[src/rtl/prm_edge_chk_sched_if.sv]
// Obstacle-code stream between the voxel streamer (master) and the scheduler (slave).
interface prm_edge_chk_sched_if #(
  parameter int CODE_W = 15
);
  logic              obs_valid;
  logic [CODE_W-1:0] obs_code;
  logic              obs_last;
  logic              obs_ready;

  modport master (output obs_valid, output obs_code, output obs_last, input obs_ready);
  modport slave  (input obs_valid, input obs_code, input obs_last, output obs_ready);
endinterface

[src/rtl/prm_edge_chk_sched.sv]
// PRM edge-check scheduler: feeds one obstacle code per cycle to a combinational
// checker bank and ORs the returned edge masks over a batch.
//
// state   | meaning
// --------+----------------------------------------------------------
// S_IDLE  | waiting for start; last batch result held on outputs
// S_RUN   | accepting codes; accumulating the previous cycle's mask
// S_DRAIN | no more codes; ORing in the final pending mask
// S_DONE  | one-cycle done pulse, then back to S_IDLE
module prm_edge_chk_sched #(
  parameter int CODE_W = 15,
  parameter int EDGE_N = 64,
  parameter int CNT_W  = 16
) (
  input  logic                clk,
  input  logic                rst_n,
  input  logic                start,
  input  logic                abort,
  prm_edge_chk_sched_if.slave obs,
  output logic [CODE_W-1:0]   chk_code,
  input  logic [EDGE_N-1:0]   chk_mask,
  output logic [EDGE_N-1:0]   blocked_mask,
  output logic                all_blocked,
  output logic [CNT_W-1:0]    obs_count,
  output logic                busy,
  output logic                done,
  output logic                aborted
);

  typedef enum logic [1:0] {S_IDLE, S_RUN, S_DRAIN, S_DONE} state_t;

  state_t              state_q, state_d;
  logic [CODE_W-1:0]   chk_code_q, chk_code_d;
  logic                chk_vld_q, chk_vld_d;
  logic [EDGE_N-1:0]   blocked_q, blocked_d;
  logic [CNT_W-1:0]    count_q, count_d;
  logic                busy_q, busy_d;
  logic                done_q, done_d;
  logic                aborted_q, aborted_d;
  logic                accept;

  // Ready is gated by abort so an abort never coincides with an accept.
  assign obs.obs_ready = (state_q == S_RUN) && !abort;
  assign accept        = obs.obs_valid && obs.obs_ready;

  // Next-state, code issue and mask accumulation.
  always_comb begin
    state_d    = state_q;
    chk_code_d = chk_code_q;
    chk_vld_d  = 1'b0;
    blocked_d  = blocked_q;
    count_d    = count_q;
    aborted_d  = aborted_q;
    case (state_q)
      S_IDLE: begin
        if (start) begin
          blocked_d = '0;
          count_d   = '0;
          aborted_d = 1'b0;
          state_d   = S_RUN;
        end
      end
      S_RUN: begin
        if (abort) begin
          // pending chk_vld is dropped: the in-flight mask is not ORed
          aborted_d = 1'b1;
          state_d   = S_DONE;
        end else begin
          if (chk_vld_q) blocked_d = blocked_q | chk_mask;
          if (accept) begin
            chk_code_d = obs.obs_code;
            chk_vld_d  = 1'b1;
            if (count_q != {CNT_W{1'b1}}) count_d = count_q + CNT_W'(1);
            if (obs.obs_last) state_d = S_DRAIN;
          end
        end
      end
      S_DRAIN: begin
        if (abort) begin
          aborted_d = 1'b1;
        end else if (chk_vld_q) begin
          blocked_d = blocked_q | chk_mask;
        end
        state_d = S_DONE;
      end
      S_DONE:  state_d = S_IDLE;
      default: state_d = S_IDLE;
    endcase
    busy_d = (state_d != S_IDLE);
    done_d = (state_d == S_DONE);
  end

  // State and registered outputs; synchronous active-low reset.
  always_ff @(posedge clk) begin
    if (!rst_n) begin
      state_q    <= S_IDLE;
      chk_code_q <= '0;
      chk_vld_q  <= 1'b0;
      blocked_q  <= '0;
      count_q    <= '0;
      busy_q     <= 1'b0;
      done_q     <= 1'b0;
      aborted_q  <= 1'b0;
    end else begin
      state_q    <= state_d;
      chk_code_q <= chk_code_d;
      chk_vld_q  <= chk_vld_d;
      blocked_q  <= blocked_d;
      count_q    <= count_d;
      busy_q     <= busy_d;
      done_q     <= done_d;
      aborted_q  <= aborted_d;
    end
  end

  assign chk_code     = chk_code_q;
  assign blocked_mask = blocked_q;
  assign all_blocked  = &blocked_q;
  assign obs_count    = count_q;
  assign busy         = busy_q;
  assign done         = done_q;
  assign aborted      = aborted_q;

endmodule

[src/flat_wrapper.sv]
// flat-port wrapper written by rule: the top's interface ports become plain ports
module prm_edge_chk_sched_flat 
#(
  parameter int CODE_W = 15,
  parameter int EDGE_N = 64,
  parameter int CNT_W  = 16
)
  (clk, rst_n, start, abort, chk_code, chk_mask, blocked_mask, all_blocked, obs_count, busy, done, aborted, obs_obs_valid, obs_obs_code, obs_obs_last, obs_obs_ready);
  prm_edge_chk_sched_if #(.CODE_W(CODE_W)) obs_i ();
  input  logic clk;
  input  logic rst_n;
  input  logic start;
  input  logic abort;
  output logic [CODE_W-1:0] chk_code;
  input  logic [EDGE_N-1:0] chk_mask;
  output logic [EDGE_N-1:0] blocked_mask;
  output logic all_blocked;
  output logic [CNT_W-1:0] obs_count;
  output logic busy;
  output logic done;
  output logic aborted;
  input wire logic [$bits(obs_i.obs_valid)-1:0] obs_obs_valid;
  input wire logic [$bits(obs_i.obs_code)-1:0] obs_obs_code;
  input wire logic [$bits(obs_i.obs_last)-1:0] obs_obs_last;
  output wire logic [$bits(obs_i.obs_ready)-1:0] obs_obs_ready;
  assign obs_i.obs_valid = obs_obs_valid;
  assign obs_i.obs_code = obs_obs_code;
  assign obs_i.obs_last = obs_obs_last;
  assign obs_obs_ready = obs_i.obs_ready;
  prm_edge_chk_sched #(.CODE_W(CODE_W), .EDGE_N(EDGE_N), .CNT_W(CNT_W)) u_core (.clk(clk), .rst_n(rst_n), .start(start), .abort(abort), .obs(obs_i), .chk_code(chk_code), .chk_mask(chk_mask), .blocked_mask(blocked_mask), .all_blocked(all_blocked), .obs_count(obs_count), .busy(busy), .done(done), .aborted(aborted));
endmodule
[config.mk]
export PLATFORM = asap7
export DESIGN_NAME = prm_edge_chk_sched_flat
export DESIGN_NICKNAME = d
export VERILOG_FILES = /design/src/rtl/prm_edge_chk_sched_if.sv /design/src/rtl/prm_edge_chk_sched.sv /design/src/flat_wrapper.sv
export SDC_FILE = /design/constraint.sdc
export NUM_CORES = 1
export LEC_CHECK = 0
export BUFFER_PORTS_ARGS = -buffer_cell BUFx2_ASAP7_75t_R
export CAP_MARGIN = 20
export CORE_MARGIN = 0.75
export CORE_UTILIZATION = 30
export CORNER = BC
export DETAILED_ROUTE_END_ITERATION = 10
export GPL_TIMING_DRIVEN = 1
export PLACE_DENSITY = 0.57
export SYNTH_ARGS = -nofsm -noshare
export SYNTH_HDL_FRONTEND = slang
export SYNTH_SLANG_ARGS = --single-unit
[constraint.sdc]
# times in ps, capacitances in fF
create_clock -name clk -period 190 [get_ports clk]
set_input_delay 9.5 -clock clk [delete_from_list [all_inputs] [get_ports clk]]
set_output_delay 9.5 -clock clk [all_outputs]
set_load 5 [all_outputs]
[asap7_excerpts/config.mk]
# From asap7/config.mk (excerpt)
# A value set with ?= is a default, which the design's own settings replace.
export DONT_USE_CELLS          = *x1p*_ASAP7* *xp*_ASAP7*
export DONT_USE_CELLS          += SDF* ICG*
export IO_PLACER_H             ?= M4
export IO_PLACER_V             ?= M5
export MIN_ROUTING_LAYER       ?= M2
export MIN_CLK_ROUTING_LAYER   ?= M4
export MAX_ROUTING_LAYER       ?= M7
[asap7_excerpts/tech.lef]
# From asap7/lef/asap7_tech_1x_201209.lef (excerpt)
LAYER M2
  TYPE ROUTING ;
  DIRECTION HORIZONTAL ;
  WIDTH 0.018 ;
  PITCH 0.045 0.036 ;
END M2
LAYER M3
  TYPE ROUTING ;
  DIRECTION VERTICAL ;
  PITCH 0.036 ;
  WIDTH 0.018 ;
END M3
LAYER M4
  TYPE ROUTING ;
  DIRECTION HORIZONTAL ;
  PITCH 0.048 ;
  WIDTH 0.024 ;
END M4
LAYER M5
  TYPE ROUTING ;
  DIRECTION VERTICAL ;
  PITCH 0.048 ;
  WIDTH 0.024 ;
END M5
LAYER M6
  TYPE ROUTING ;
  DIRECTION HORIZONTAL ;
  PITCH 0.064 ;
  WIDTH 0.032 ;
END M6
LAYER M7
  TYPE ROUTING ;
  DIRECTION VERTICAL ;
  PITCH 0.064 ;
  WIDTH 0.032 ;
  TYPE ROUTING ;
  DIRECTION VERTICAL ;
END M7
# From asap7/lef/asap7sc7p5t_28_R_1x_220121a.lef (excerpt)
SITE asap7sc7p5t
  CLASS CORE ;
  SIZE 0.054 BY 0.270 ;
END asap7sc7p5t
[asap7_excerpts/setRC.tcl]
# From asap7/setRC.tcl (excerpt)
# kohm/um and fF/um, for estimates until the routed wires are extracted.
set_layer_rc -layer M2 -resistance 4.62311E-02 -capacitance 1.84542E-01
set_layer_rc -layer M3 -resistance 3.63251E-02 -capacitance 1.53955E-01
set_layer_rc -layer M4 -resistance 2.03083E-02 -capacitance 1.89434E-01
set_layer_rc -layer M5 -resistance 1.93005E-02 -capacitance 1.71593E-01
set_layer_rc -layer M6 -resistance 1.18619E-02 -capacitance 1.76146E-01
set_layer_rc -layer M7 -resistance 1.25311E-02 -capacitance 1.47030E-01
set_wire_rc -signal -resistance 3.23151E-02 -capacitance 1.73323E-01
set_wire_rc -clock -resistance 5.13971E-02 -capacitance 1.44549E-01
[asap7_excerpts/cells.lib]
/* An excerpt, not the whole library; the values are those that the flow read. It holds, for a
   selection of cell families, the type with the most instances after synthesis of run 1. It also
   covers part of the worst setup path after synthesis of run 1. Delay tables are given for some
   arcs of that path, cut to the rows and columns near its slews and loads. All files have the units
   and conditions of the first. Other cells, attributes and tables are omitted. */
/* asap7/lib/NLDM/asap7sc7p5t_AO_RVT_FF_nldm_211120.lib.gz */
library (asap7sc7p5t_AO_RVT_FF_nldm_211120) {
  delay_model : table_lookup;
  capacitive_load_unit (1,ff);
  leakage_power_unit : "1pW";
  time_unit : "1ps";
  voltage_unit : "1V";
  input_threshold_pct_fall : 50;
  input_threshold_pct_rise : 50;
  nom_temperature : 0;
  nom_voltage : 0.77;
  output_threshold_pct_fall : 50;
  output_threshold_pct_rise : 50;
  slew_lower_threshold_pct_fall : 10;
  slew_lower_threshold_pct_rise : 10;
  slew_upper_threshold_pct_fall : 90;
  slew_upper_threshold_pct_rise : 90;
  operating_conditions (PVT_0P77V_0C) {
    process : 1;
    temperature : 0;
    voltage : 0.77;
  }
  lu_table_template (delay_template_7x7_x1) {
    variable_1 : input_net_transition;
    variable_2 : total_output_net_capacitance;
  }
  cell (AO21x1_ASAP7_75t_R) {
    area : 0.08748;
    leakage_power () {
      value : 82.0151;
    }
    pin (Y) {
      direction : output;
      function : "(A1 * A2) + (B)";
    }
    pin (A1) {
      direction : input;
      capacitance : 0.620008;
    }
    pin (A2) {
      direction : input;
      capacitance : 0.634173;
    }
    pin (B) {
      direction : input;
      capacitance : 0.634463;
    }
  }
  cell (AOI21x1_ASAP7_75t_R) {
    area : 0.11664;
    pin (Y) {
      direction : output;
      function : "(!A1 * !B) + (!A2 * !B)";
      timing () {
        related_pin : "A2";
        timing_sense : negative_unate;
        timing_type : combinational;
        cell_rise (delay_template_7x7_x1) {
          index_1 ("10, 20, 40");
          index_2 ("5.76, 11.52");
          values ( \
            "21.6687, 36.3202", \
            "24.143, 38.7732", \
            "28.7235, 43.594" \
          );
        }
      }
    }
    pin (A1) {
      direction : input;
      capacitance : 1.23979;
    }
    pin (A2) {
      direction : input;
      capacitance : 1.08977;
    }
    pin (B) {
      direction : input;
      capacitance : 1.24162;
    }
  }
}
/* asap7/lib/NLDM/asap7sc7p5t_INVBUF_RVT_FF_nldm_220122.lib.gz */
library (asap7sc7p5t_INVBUF_RVT_FF_nldm_211120) {
  lu_table_template (delay_template_7x7_x1) {
    variable_1 : input_net_transition;
    variable_2 : total_output_net_capacitance;
  }
  cell (BUFx6f_ASAP7_75t_R) {
    area : 0.1458;
    pin (Y) {
      direction : output;
      function : "A";
      timing () {
        related_pin : "A";
        timing_sense : positive_unate;
        timing_type : combinational;
        cell_rise (delay_template_7x7_x1) {
          index_1 ("20, 40, 80");
          index_2 ("5.76, 11.52");
          values ( \
            "17.0001, 19.9247", \
            "20.5212, 23.5191", \
            "25.1298, 28.2278" \
          );
        }
      }
    }
    pin (A) {
      direction : input;
      capacitance : 1.33316;
    }
  }
  cell (INVx1_ASAP7_75t_R) {
    area : 0.04374;
    leakage_power () {
      value : 32.6162;
    }
    pin (Y) {
      direction : output;
      function : "!A";
    }
    pin (A) {
      direction : input;
      capacitance : 0.683716;
    }
  }
}
/* asap7/lib/NLDM/asap7sc7p5t_OA_RVT_FF_nldm_211120.lib.gz */
library (asap7sc7p5t_OA_RVT_FF_nldm_211120) {
  lu_table_template (delay_template_7x7_x1) {
    variable_1 : input_net_transition;
    variable_2 : total_output_net_capacitance;
  }
  cell (OA21x2_ASAP7_75t_R) {
    area : 0.10206;
    pin (Y) {
      direction : output;
      function : "(A1 * B) + (A2 * B)";
      timing () {
        related_pin : "A1";
        timing_sense : positive_unate;
        timing_type : combinational;
        cell_rise (delay_template_7x7_x1) {
          index_1 ("5, 10, 20");
          index_2 ("1.44, 2.88");
          values ( \
            "15.7801, 18.3333", \
            "17.2546, 19.8084", \
            "20.0816, 22.6091" \
          );
        }
      }
    }
    pin (A1) {
      direction : input;
      capacitance : 0.618357;
    }
    pin (A2) {
      direction : input;
      capacitance : 0.64849;
    }
    pin (B) {
      direction : input;
      capacitance : 0.636321;
    }
  }
}
/* asap7/lib/NLDM/asap7sc7p5t_SIMPLE_RVT_FF_nldm_211120.lib.gz */
library (asap7sc7p5t_SIMPLE_RVT_FF_nldm_250407) {
  lu_table_template (delay_template_7x7) {
    variable_1 : input_net_transition;
    variable_2 : total_output_net_capacitance;
  }
  cell (AND3x1_ASAP7_75t_R) {
    area : 0.08748;
    cell_leakage_power : 64.4823;
    leakage_power () {
      value : 64.4823;
    }
    pin (Y) {
      direction : output;
      function : "(A * B * C)";
    }
    pin (A) {
      direction : input;
      capacitance : 0.653322;
    }
    pin (B) {
      direction : input;
      capacitance : 0.612447;
    }
    pin (C) {
      direction : input;
      capacitance : 0.645417;
    }
  }
  cell (OR4x1_ASAP7_75t_R) {
    area : 0.10206;
    pin (Y) {
      direction : output;
      function : "(A) + (B) + (C) + (D)";
      timing () {
        related_pin : "A";
        timing_sense : positive_unate;
        timing_type : combinational;
        cell_fall (delay_template_7x7) {
          index_1 ("20, 40");
          index_2 ("1.44, 2.88, 5.76");
          values ( \
            "28.3186, 33.0125, 40.9382", \
            "33.297, 38.0753, 46.0905" \
          );
        }
      }
    }
    pin (A) {
      direction : input;
      capacitance : 0.65693;
    }
    pin (B) {
      direction : input;
      capacitance : 0.613645;
    }
    pin (C) {
      direction : input;
      capacitance : 0.612334;
    }
    pin (D) {
      direction : input;
      capacitance : 0.630443;
    }
  }
  cell (OR5x1_ASAP7_75t_R) {
    area : 0.11664;
    pin (Y) {
      direction : output;
      function : "(A) + (B) + (C) + (D) + (E)";
      timing () {
        related_pin : "D";
        timing_sense : positive_unate;
        timing_type : combinational;
        cell_fall (delay_template_7x7) {
          index_1 ("10, 20, 40, 80");
          index_2 ("0.72, 1.44, 2.88");
          values ( \
            "31.9488, 35.1254, 40.2692", \
            "33.6021, 36.7786, 41.9195", \
            "36.3921, 39.5975, 44.7668", \
            "40.2084, 43.5131, 48.8743" \
          );
        }
      }
    }
    pin (A) {
      direction : input;
      capacitance : 0.56734;
    }
    pin (B) {
      direction : input;
      capacitance : 0.522478;
    }
    pin (C) {
      direction : input;
      capacitance : 0.520474;
    }
    pin (D) {
      direction : input;
      capacitance : 0.52088;
    }
    pin (E) {
      direction : input;
      capacitance : 0.561649;
    }
  }
}
/* asap7/lib/NLDM/asap7sc7p5t_SEQ_RVT_FF_nldm_220123.lib */
library (asap7sc7p5t_SEQ_RVT_FF_nldm_220123) {
  lu_table_template (delay_template_7x7) {
    variable_1 : input_net_transition;
    variable_2 : total_output_net_capacitance;
  }
  cell (DFFHQNx1_ASAP7_75t_R) {
    area : 0.2916;
    leakage_power () {
      value : 150.698;
    }
    pin (QN) {
      direction : output;
      function : "IQN";
      timing () {
        related_pin : "CLK";
        timing_sense : non_unate;
        timing_type : rising_edge;
        cell_fall (delay_template_7x7) {
          index_1 ("5, 10");
          index_2 ("2.88, 5.76");
          values ( \
            "41.5655, 50.4255", \
            "43.095, 51.954" \
          );
        }
      }
    }
    pin (CLK) {
      direction : input;
      capacitance : 0.52201;
    }
    pin (D) {
      direction : input;
      capacitance : 0.62135;
    }
    ff (IQN,IQNN) {
      clocked_on : "CLK";
      next_state : "!D";
    }
  }
}
# The excerpt's cells in the synthesized netlist of run 1

Instances and area:

| library cell                  | number | total area (um2) |
|---|---|---|
| INVx1                         | 107    | 4.680 |
| DFFHQNx1                      | 101    | 29.452 |
| AND3x1                        | 77     | 6.736 |
| AO21x1                        | 76     | 6.648 |
| OR4x1                         | 15     | 1.531 |
| OR5x1                         | 12     | 1.400 |
| OA21x2                        | 7      | 0.714 |
| BUFx6f                        | 2      | 0.292 |
| AOI21x1                       | 1      | 0.117 |
| types not in the excerpt (15) | 107    | 10.191 |
| all cells                     | 505    | 61.761 |

# Worst setup path after synthesis of run 1, arc by arc

Ideal clock, no wire load.

Kind: register to register
Clock arrival at the launching flip-flop: 0.0 ps

Arc by arc:

| library cell | pins      | transitions  | slew at the input (ps) | fanout | output load (fF) | arc delay (ps) | arrival at the output (ps) |
|---|---|---|---|---|---|---|---|
| DFFHQNx1     | CLK to QN | rise to fall | 0.0                    | 6      | 4.35             | 44.5           | 44.5 |
| OR4x1        | A to Y    | fall to fall | 31.6                   | 6      | 3.59             | 37.9           | 82.5 |
| OR5x1        | D to Y    | fall to fall | 24.4                   | 2      | 1.67             | 38.2           | 120.7 |
| AOI21x1      | A2 to Y   | fall to rise | 16.7                   | 9      | 6.35             | 24.8           | 145.5 |
| BUFx6f       | A to Y    | rise to rise | 42.3                   | 10     | 9.24             | 22.6           | 168.1 |
| OA21x2       | A1 to Y   | rise to rise | 13.6                   | 1      | 0.61             | 16.8           | 184.9 |
| OA21x2       | A1 to Y   | rise to rise | 6.9                    | 1      | 0.62             | 14.9           | 199.8 |

Arrival time: 199.8 ps
Required time: 174.9 ps
Slack: -24.9 ps

==> results of run 1 <==
-- sequential cells by signal, summed over array words and instances (netlist names) --
name,cells
u_core.blocked_mask,64
u_core.chk_code,15
u_core.aborted,1
u_core.state_q,2
u_core.done,1
u_core.busy,1
u_core.obs_count,16
u_core.chk_vld_q,1
-- critical path, delay by kind of cell (launching register included) --
family        cells  cell delay, ps
simple gates      4              96
flops             1              42
buf+inv           1              17
-- synth_stat cells (all sizes together) --
library cell,number,area share [%]
AND2,4,0.57
XOR2,1,0.26
OR3,5,0.78
OAI21,4,0.76
NOR3,1,0.26
INV,107,7.6
AND4,3,0.50
AND3,77,11
OR2,17,2.4
NOR2,5,0.71
BUF,34,4.2
NAND2,2,0.28
AOI21,1,0.19
AO32,9,1.7
OR4,15,2.5
OR5,12,2.3
AND5,2,0.38
OA211,21,4.0
OA21,7,1.2
AO21,77,11
DFFHQN,101,48
-- layout make-up --
cell class	instances	area share, %
multi-input cells	263	26.9
well taps	104	3.26
clock buffers	12	1.96
flip-flops and latches	101	31.7
repair buffers	375	30.5
inverters	107	5.05
clock inverters	4	0.643
-- placed cells by master, fill, tap and decap left out --
master / n
OR3x1: 4
XOR2x2: 1
BUFx6f: 7
OR4x1: 15
OA21x2: 7
BUFx3: 36
NOR3x1: 1
BUFx24: 1
INVx3: 1
NOR2x1: 5
BUFx12: 2
AO21x1: 76
AND4x1: 3
AND3x2: 2
INVx2: 1
OAI21x1: 4
INVx1: 106
CKINVDCx5p33: 1
OR3x4: 1
BUFx4: 9
OA211x2: 21
AND2x2: 4
AND3x1: 75
AND5x1: 2
OR2x2: 17
AO21x2: 1
BUFx2: 332
AOI21x1: 1
OR5x1: 12
DFFHQNx1: 99
DFFHQNx2: 2
NAND2x1: 2
INVx5: 2
AO32x1: 9
-- kinds of logic after synthesis --
group | count (synthesis) | share of synthesized area, %
flip-flops | 101 | 47.7
AND/OR/NAND/NOR | 143 | 21.5
XOR/XNOR | 1 | 0.260
AO/OA/AOI/OAI | 119 | 18.7
buffers and inverters | 141 | 11.8
-- through the flow --
step / instances / setup TNS (ps)
after floorplan: 505 / -180
after global placement: 792 / -24.5
after detailed placement: 792 / -74.0
after CTS: 962 / -58.0
after global routing: 966 / -160
final: 966 / -115
-- report_power, final --
part           switching, mW  leakage (nW)  internal [mW]  total [mW]
Clock                  0.291          1.90          0.271       0.563
Sequential            0.0220          16.6          0.859       0.882
Combinational          0.238          41.9          0.238       0.476
-- timing repair --
action                                  4_1_cts  5_1_grt
pin swaps                                    14        5
hold buffers                                148        0
gates resized for setup                       3        1
setup buffers                                 5        3
hold endpoints to repair                     89        0
endpoints found under the setup margin       14       66
cloned                                        1        1
-- final timing paths --
kind	cells past startpoint	endpoint	startpoint	slack, ps
worst min register to register	2	u_core.chk_code[4]	u_core.chk_code[4]	52
worst max register to register	6	u_core.obs_count[11]	u_core.obs_count[1]	-9
worst max-delay path	5	all_blocked	u_core.blocked_mask[5]	-25
worst min-delay path	3	u_core.busy	start	3
-- layer usage --
layer / share of wire (%) / GRT usage [%] / vias to the layer above
M2: 38 / 18.0 / 3078
M3: 46 / 16.2 / 382
M4: 11 / 2.73 / 103
M1: - / - / 2400
M6: 0 / 0 / 0
M7: 0 / 0 / -
M5: 4.8 / 2.91 / 0
==> results.md, run 1 <==
- Syn avg cell area: approximately 0.12 µm²
- Status: complete, but fails checks
- RSZ-0062 raised after global routing: true
- Clock Latency Late Sink: between 50 and 60 ps
- Post-route ant nets: 0
- Pwr Density: between 20000 and 25000 mW/mm²
- PortBufs: 184
- Max H-tree Level: 3
- Final worst setup slack: -25.3 ps
- Rel. slew slack: around 73%
- Crit. End Element: output pin
- Placed cell area: between 70 and 80 µm²
- Initial Utilization: 30.7%
- Unique masters post-synth: 24
- Routed wl M4: between 150 and 200 µm
- Clock Path Buffers: 2
- Ys Warns: 1
- Critical Path RT: 181 ps
- Gr usage total: between 8 and 9%
- M2 WL: 649 µm
- Post-Syn Area: just over 60 µm²
- Clock buffer count from CTS: 9
- Vias in the first global route: between 5000 and 6000
- Die Y: 15.8 µm
- CP max stage delay: between 40 and 50 ps
- Maximum VDD drop: 5.31 mV
- Drt via density: between 6 and 7
- Total die area: ~250 µm²
- Startpoint types: flip-flop
- Core area: approximately 200 µm²
- Final nets: about 940
- Failing checks: setup timing
- Crit path kind: flip-flop to output pin
- Area Growth Syn to Fin: 50.6%
- Slew @ Worst Pin: roughly 86 ps
- Final wirelength: about 1700 µm
- Crit Path Max Fanout: 2
- Final design utilization: between 40% and 50%
- Post-Syn Nets: a little under 600
- Hold_ws: ~2.9 ps
- Synth Instances: roughly 510
- Register area: between 20 and 30 µm²
- Global route total overflow: 0
- Hpwl dp: about 1200 µm
- CTS Sinks: just over 100
- Worst-path cell chain: OR4x1 -> OR5x1 -> OR4x1 -> NOR2x1 -> BUFx3
- Drt wl/cell: around 1.8 µm
- First-pass GRT wire length: 2630 µm
- Filler cells: around 1000
- N_diodes: 0
- Worst Hold Class: input port to flip-flop
- Synth Register Bits: 101
- Largest net degree at the start of global routing: 38
- Crit path top cell by count: OR4x1
- Hold Fails Final Rpt: 0
- Share of cells above drive strength 1: between 50 and 60%
- Crit path time final: about 220 ps
- Row cnt: 52
- # DRC: 0
- Sequential fraction of the synthesis area: 47.7%
- Setup WS pre-CTS: -6.32 ps
- Clock Root Buffer: BUFx4
- Design area: 93.0 µm²
- DIE WIDTH: 15.8 µm
- F_max: 4.64 GHz
- Overall power: 1.92 mW
- GP Congestion: about 0.55
- Routed length on M3: 785 µm
- Initial drt markers: ~110
- IO Pins: between 150 and 200
- Leak pwr: 60.4 nW
- Routed via count: roughly 6000
- Max_cap viols: 0
- 1st-pass router iterations: 4
- # setup viols final: 16
- Slowest CP cell: DFFHQNx1
- Final period utilization: 113%
- Multi-input logic area: roughly 25 µm²
- Worst-path clk slew: ~23 ps
- Crit path DAT: 206 ps
- Final Skew: between 4 and 5 ps
- Max-slew violations: 0
- CTS tree: done
Note: power is estimated with default switching activity, not from simulation.
==> inputs of run 2 (changes only) <==
--- a/config.mk
+++ b/config.mk
@@ -16,3 +16,4 @@
 export SYNTH_ARGS = -nofsm -noshare
 export SYNTH_HDL_FRONTEND = slang
 export SYNTH_SLANG_ARGS = --single-unit
+export TNS_END_PERCENT = 5
==> run 2 against run 1 <==
Effect of this change: the flow still finishes with violations (setup timing); wire length is 2.7% lower; utilization decreased by 0.22 points; first-iteration DRC count rose by 20%; clock skew is 0.87 ps higher; count of clock-buffer cells in the layout fell by 3; fmax down 1.4%; critical path depth is the same; register-to-register slack gained 2 ps; clock power shrank 20%; setup slack lost 3.0 ps; final cell count shrank 0.21%; hold slack worse by 0.83 ps; largest cell class unchanged.
==> results.md, run 2 (synthesis gave the netlist of run 1 again) <==
- Row cnt: 52
- Startpoint types: flip-flop
- Final wirelength: between 1500 and 2000 µm
- Multi-input logic area: around 25 µm²
- DIE WIDTH: about 16 µm
- Crit path DAT: around 210 ps
- Share of cells above drive strength 1: between 50% and 60%
- Commonest cells after routing, fill and taps aside: BUFx2 (333), INVx1 (107), DFFHQNx1 (101), AO21x1 (76), AND3x1 (75)
- Max H-tree Level: 3
- Failing checks: setup timing
- Clock buffer count from CTS: 9
- # setup viols final: 16
- M2 WL: around 660 µm
- Area Growth Syn to Fin: 49.9%
- Worst Hold Class: input port to flip-flop
- F_max: approximately 4.6 GHz
- Hold_ws: ~2.0 ps
- Overall power: between 1.5 and 2 mW
- Worst-path clk slew: ~27 ps
- Status: complete, but fails checks
- Design area: between 90 and 100 µm²
- Crit Path Max Fanout: 2
- CTS Sinks: roughly 100
- Rel. slew slack: approximately four fifths
- Final worst setup slack: -28.3 ps
- Crit path time final: between 200 and 250 ps
- Die Y: 15.8 µm
- Max-slew violations: 0
- Maximum VDD drop: 4.86 mV
- Final nets: between 900 and 1000
- Clock Root Buffer: BUFx4
- 1st-pass router iterations: 4
- Pwr Density: between 15000 and 20000 mW/mm²
- Crit. End Element: output pin
- # DRC: 0
- Initial drt markers: around 130
- First-pass GRT wire length: 2610 µm
- Leak pwr: slightly below 60 nW
- Core area: 201 µm²
- Critical Path RT: between 150 and 200 ps
- Vias in the first global route: between 5000 and 6000
- Drt wl/cell: around 1.7 µm
- Drt via density: 6.12
- Hold Fails Final Rpt: 0
- RSZ-0062 raised after global routing: true
- Gr usage total: 7.99%
- Post-route ant nets: 0
- Initial Utilization: between 30% and 40%
- PortBufs: roughly 180
- IO Pins: between 150 and 200
- Routed length on M3: roughly 750 µm
- Crit path kind: flip-flop to output pin
- Final design utilization: 46.1%
- Largest register FFs: 64
- Filler cells: 1014
- Placed cell area: slightly below 80 µm²
- Clock Latency Late Sink: ~52 ps
- Most common cell after layout, fill and taps aside: BUFx2
- Routed wl M4: about 170 µm
- Final Skew: 4.88 ps
- Register area: between 20 and 30 µm²
- Largest net degree at the start of global routing: 36
- Hpwl dp: ~1200 µm
- Clock Path Buffers: 2
- Max_cap viols: 0
- CTS tree: done
- Routed via count: approximately 5900
- Final period utilization: 115%
- GP Congestion: between 0.5 and 0.6
- Total die area: between 200 and 300 µm²
- Slew @ Worst Pin: approximately 66 ps
- N_diodes: 0
- Global route total overflow: 0
==> run 2: changes by cell type in the layout (fill, tap and decap cells not counted), sizes merged <==
| cell | previous run | this run |
|---|---|---|
| INV | 110 | 112 |
| BUF | 387 | 382 |
| CKINVDC | 1 | 2 |
==> run 2: layout make-up <==
type | count | share of cell area (%)
clock inverters | 7 | 1.21
multi-input cells | 263 | 27.2
clock buffers | 9 | 0.992
repair buffers | 373 | 30.5
inverters | 107 | 5.05
flip-flops and latches | 101 | 31.8
well taps | 104 | 3.28
==> run 2: power by group <==
group | switching [mW] | total (mW) | internal (mW)
Clock | 0.308 | 0.453 | 0.146
Combinational | 0.237 | 0.475 | 0.238
Sequential | 0.0219 | 0.881 | 0.859
==> run 2: path summary, 6_finish.rpt <==
check	cells after the start	from	slack, ps	endpoint
hold / removal	3	start	2	u_core.busy
setup reg to reg	6	u_core.obs_count[9]	-6	u_core.obs_count[14]
setup / recovery	5	u_core.blocked_mask[5]	-28	all_blocked
hold reg to reg	2	u_core.chk_code[10]	52	u_core.chk_code[10]
==> run 2: repair_timing <==
action | 4_1_cts | 5_1_grt
setup endpoints to repair | 15 | 28
endpoints found under the hold margin | 87 | 0
hold buffers | 151 | 0
pin swaps | 14 | 10
setup buffers | 2 | 1
resized for setup | 1 | 4
==> run 2: per-layer routing <==
metal	vias to the layer above	track usage, %
M5	2	2.76
M6	0	0
M1	2396	-
M4	96	2.38
M3	369	15.5
M2	3036	18.5
M7	-	0
==> run 2: metrics by stage <==
| stage | setup TNS (ps) | std cells | setup slack (ps) |
|---|---|---|---|
| after global routing | -148 | 964 | -34.9 |
| after global placement | -34.7 | 794 | -4.77 |
| after CTS | -62.2 | 963 | -30.0 |
| final | -85.3 | 964 | -28.3 |
| after detailed placement | -54.5 | 794 | -7.54 |
| after floorplan | -471 | 505 | -24.2 |
==> run 2: critical path, stage by stage, from the launching register on <==
cell and delay [ps]:
DFFHQNx1 43, OR4x1 28, OR5x1 29, OR4x1 30, NOR2x1 9, BUFx3 17
==> inputs of run 3 (changes only) <==
--- a/config.mk
+++ b/config.mk
@@ -7,7 +7,7 @@
 export LEC_CHECK = 0
 export BUFFER_PORTS_ARGS = -buffer_cell BUFx2_ASAP7_75t_R
 export CAP_MARGIN = 20
-export CORE_MARGIN = 0.75
+export CORE_MARGIN = 1
 export CORE_UTILIZATION = 30
 export CORNER = BC
 export DETAILED_ROUTE_END_ITERATION = 10
==> constraint.sdc (replaced) <==
# times in ps, capacitances in fF
create_clock -name clk -period 190 [get_ports clk]
set_input_delay 9.5 -clock clk [delete_from_list [all_inputs] [get_ports clk]]
set_output_delay 9.5 -clock clk [all_outputs]
set_load 1 [all_outputs]
==> run 3 against run 2 <==
Effect of this change: the run still ends with setup timing unresolved; final cell count up 0.21%; combinational power down 13%; sequential power about the same; die area up 6.4%; global-route usage down 0.12 points; via count up 0.86%; setup slack better by 5.7 ps; utilization about the same; sequential share of layout area about the same; wire length up 5.0%; non-clock buffer count up 3; clock skew down 1.4 ps.
==> results.md, run 3 (synthesis gave the netlist of run 1 again) <==
- Status: complete, but fails checks
- Failing checks: setup timing
- Startpoint types: flip-flop
- Clock Path Buffers: 2
- IO Pins: around 190
- Clock Root Buffer: BUFx4
- N_diodes: 0
- Leak pwr: 59.3 nW
- Clock Latency Late Sink: slightly above 50 ps
- Row cnt: 52
- RSZ-0062 raised after global routing: true
- Worst-path clk slew: about 25 ps
- GP Congestion: between 0.5 and 0.6
- Final nets: about 940
- Crit path DAT: 203 ps
- Most common cell after layout, fill and taps aside: BUFx2
- Hold_ws: 3.85 ps
- Worst Hold Class: input port to flip-flop
- Crit. End Element: output pin
- Initial drt markers: about 100
- Post-route ant nets: 0
- Vias in the first global route: 5938
- # DRC: 0
- Rel. slew slack: 72.3%
- Setup WS pre-CTS: -8.11 ps
- First-pass GRT wire length: roughly 2700 µm
- F_max: approximately 4.7 GHz
- # setup viols final: 13
- CTS Sinks: between 100 and 150
- Placed cell area: 79.2 µm²
- CTS tree: done
- Routed via count: between 5000 and 6000
- Max-slew violations: 0
- Cells after DPL: roughly 800
- Critical Path RT: between 150 and 200 ps
- Global route total overflow: 0
- PortBufs: roughly 180
- Maximum VDD drop: 5.15 mV
- Die Y: around 16 µm
- Hold Fails Final Rpt: 0
- Drt via density: 6.16
- Fin Setup TNS: -63.2 ps
- Hpwl dp: approximately 1200 µm
- Final Skew: approximately 3.5 ps
- Clock buffer count from CTS: 9
- Max_cap viols: 0
- Final wirelength: 1740 µm
- Slowest CP cell: DFFHQNx1
- Worst-path cell chain: OR4x1 -> OR5x1 -> OR4x1 -> NOR2x1 -> BUFx3
- Area Growth Syn to Fin: 49.9%
- Design area: between 90 and 100 µm²
- Largest register FFs: 64
- Crit path kind: flip-flop to output pin
- Max H-tree Level: 3
- 1st-pass router iterations: 3
- Slew @ Worst Pin: 88.6 ps
- Final period utilization: 112%
- Final design utilization: a little under half
- Total die area: about 270 µm²
- Gr usage total: under 10%
- Final worst setup slack: -22.6 ps
- Largest net degree at the start of global routing: 48
- Core area: 201 µm²
- Overall power: between 1.5 and 2 mW
- Crit path time final: 213 ps
- Crit path top cell by count: OR4x1
- Pwr Density: around 19000 mW/mm²
- DIE WIDTH: approximately 16 µm
- Commonest cells after routing, fill and taps aside: BUFx2 (335), INVx1 (107), DFFHQNx1 (101), AND3x1 (77), AO21x1 (76)
- CP max stage delay: 43 ps
- Crit Path Max Fanout: 2
- Drt wl/cell: approximately 1.8 µm
- Share of cells above drive strength 1: around 51%
- Final non-filler cell total: slightly below 1000
- Initial Utilization: a little under a third
[run 3: cell types whose count changed in the layout (fill, tap and decap cells not counted), moves of 2 or more]
cell | before | now
INVx3 | 2 | 0
BUFx6f | 8 | 6
AND3x1 | 75 | 77
BUFx3 | 32 | 35
BUFx2 | 333 | 335
[run 3: final timing paths]
| path | start | end | slack [ps] | cells after the start |
|---|---|---|---|---|
| setup / recovery | u_core.blocked_mask[5] | all_blocked | -23 | 5 |
| hold / removal | chk_mask[62] | u_core.blocked_mask[62] | 4 | 5 |
| setup reg to reg | u_core.obs_count[2] | u_core.obs_count[9] | -7 | 6 |
| hold reg to reg | u_core.chk_code[8] | u_core.chk_code[8] | 52 | 2 |
[run 3: final cells by class]
cell class | count | area [µm²]
fill | 1016 | 108
multi-input combinational | 263 | 25.0
sequential | 101 | 29.5
timing repair buffer | 376 | 28.4
clock buffer | 9 | 0.919
tap | 104 | 3.03
inverter | 107 | 4.68
clock inverter | 6 | 1.12
[run 3: routing by layer]
layer / global-route usage (%) / vias to the layer above / routed length, µm
M1: - / 2401 / -
M2: 16.6 / 3055 / 646
M3: 15.8 / 398 / 805
M4: 3.31 / 96 / 200
M5: 2.76 / 0 / 84
M6: 0 / 0 / 0
M7: 0 / - / 0
[run 3: what timing repair did]
action / CTS / global route
endpoints found under the hold margin: 88 / 1
setup buffers: 2 / 1
endpoints found under the setup margin: 15 / 17
gates resized for setup: 1 / 0
pin swaps: 19 / 12
hold buffers: 151 / 1
gates cloned: 0 / 0
[run 3: report_power, final]
part / switching, mW / total, mW / internal, mW
registers: 0.0221 / 0.881 / 0.859
logic: 0.179 / 0.415 / 0.237
clock network: 0.310 / 0.456 / 0.146
[run 3: critical path: cells and delay by family (launching register included)]
| family | cells | cell delay [ps] |
|---|---|---|
| DFF | 1 | 43 |
| buffers and inverters | 1 | 13 |
| and+or+nand+nor | 4 | 95 |
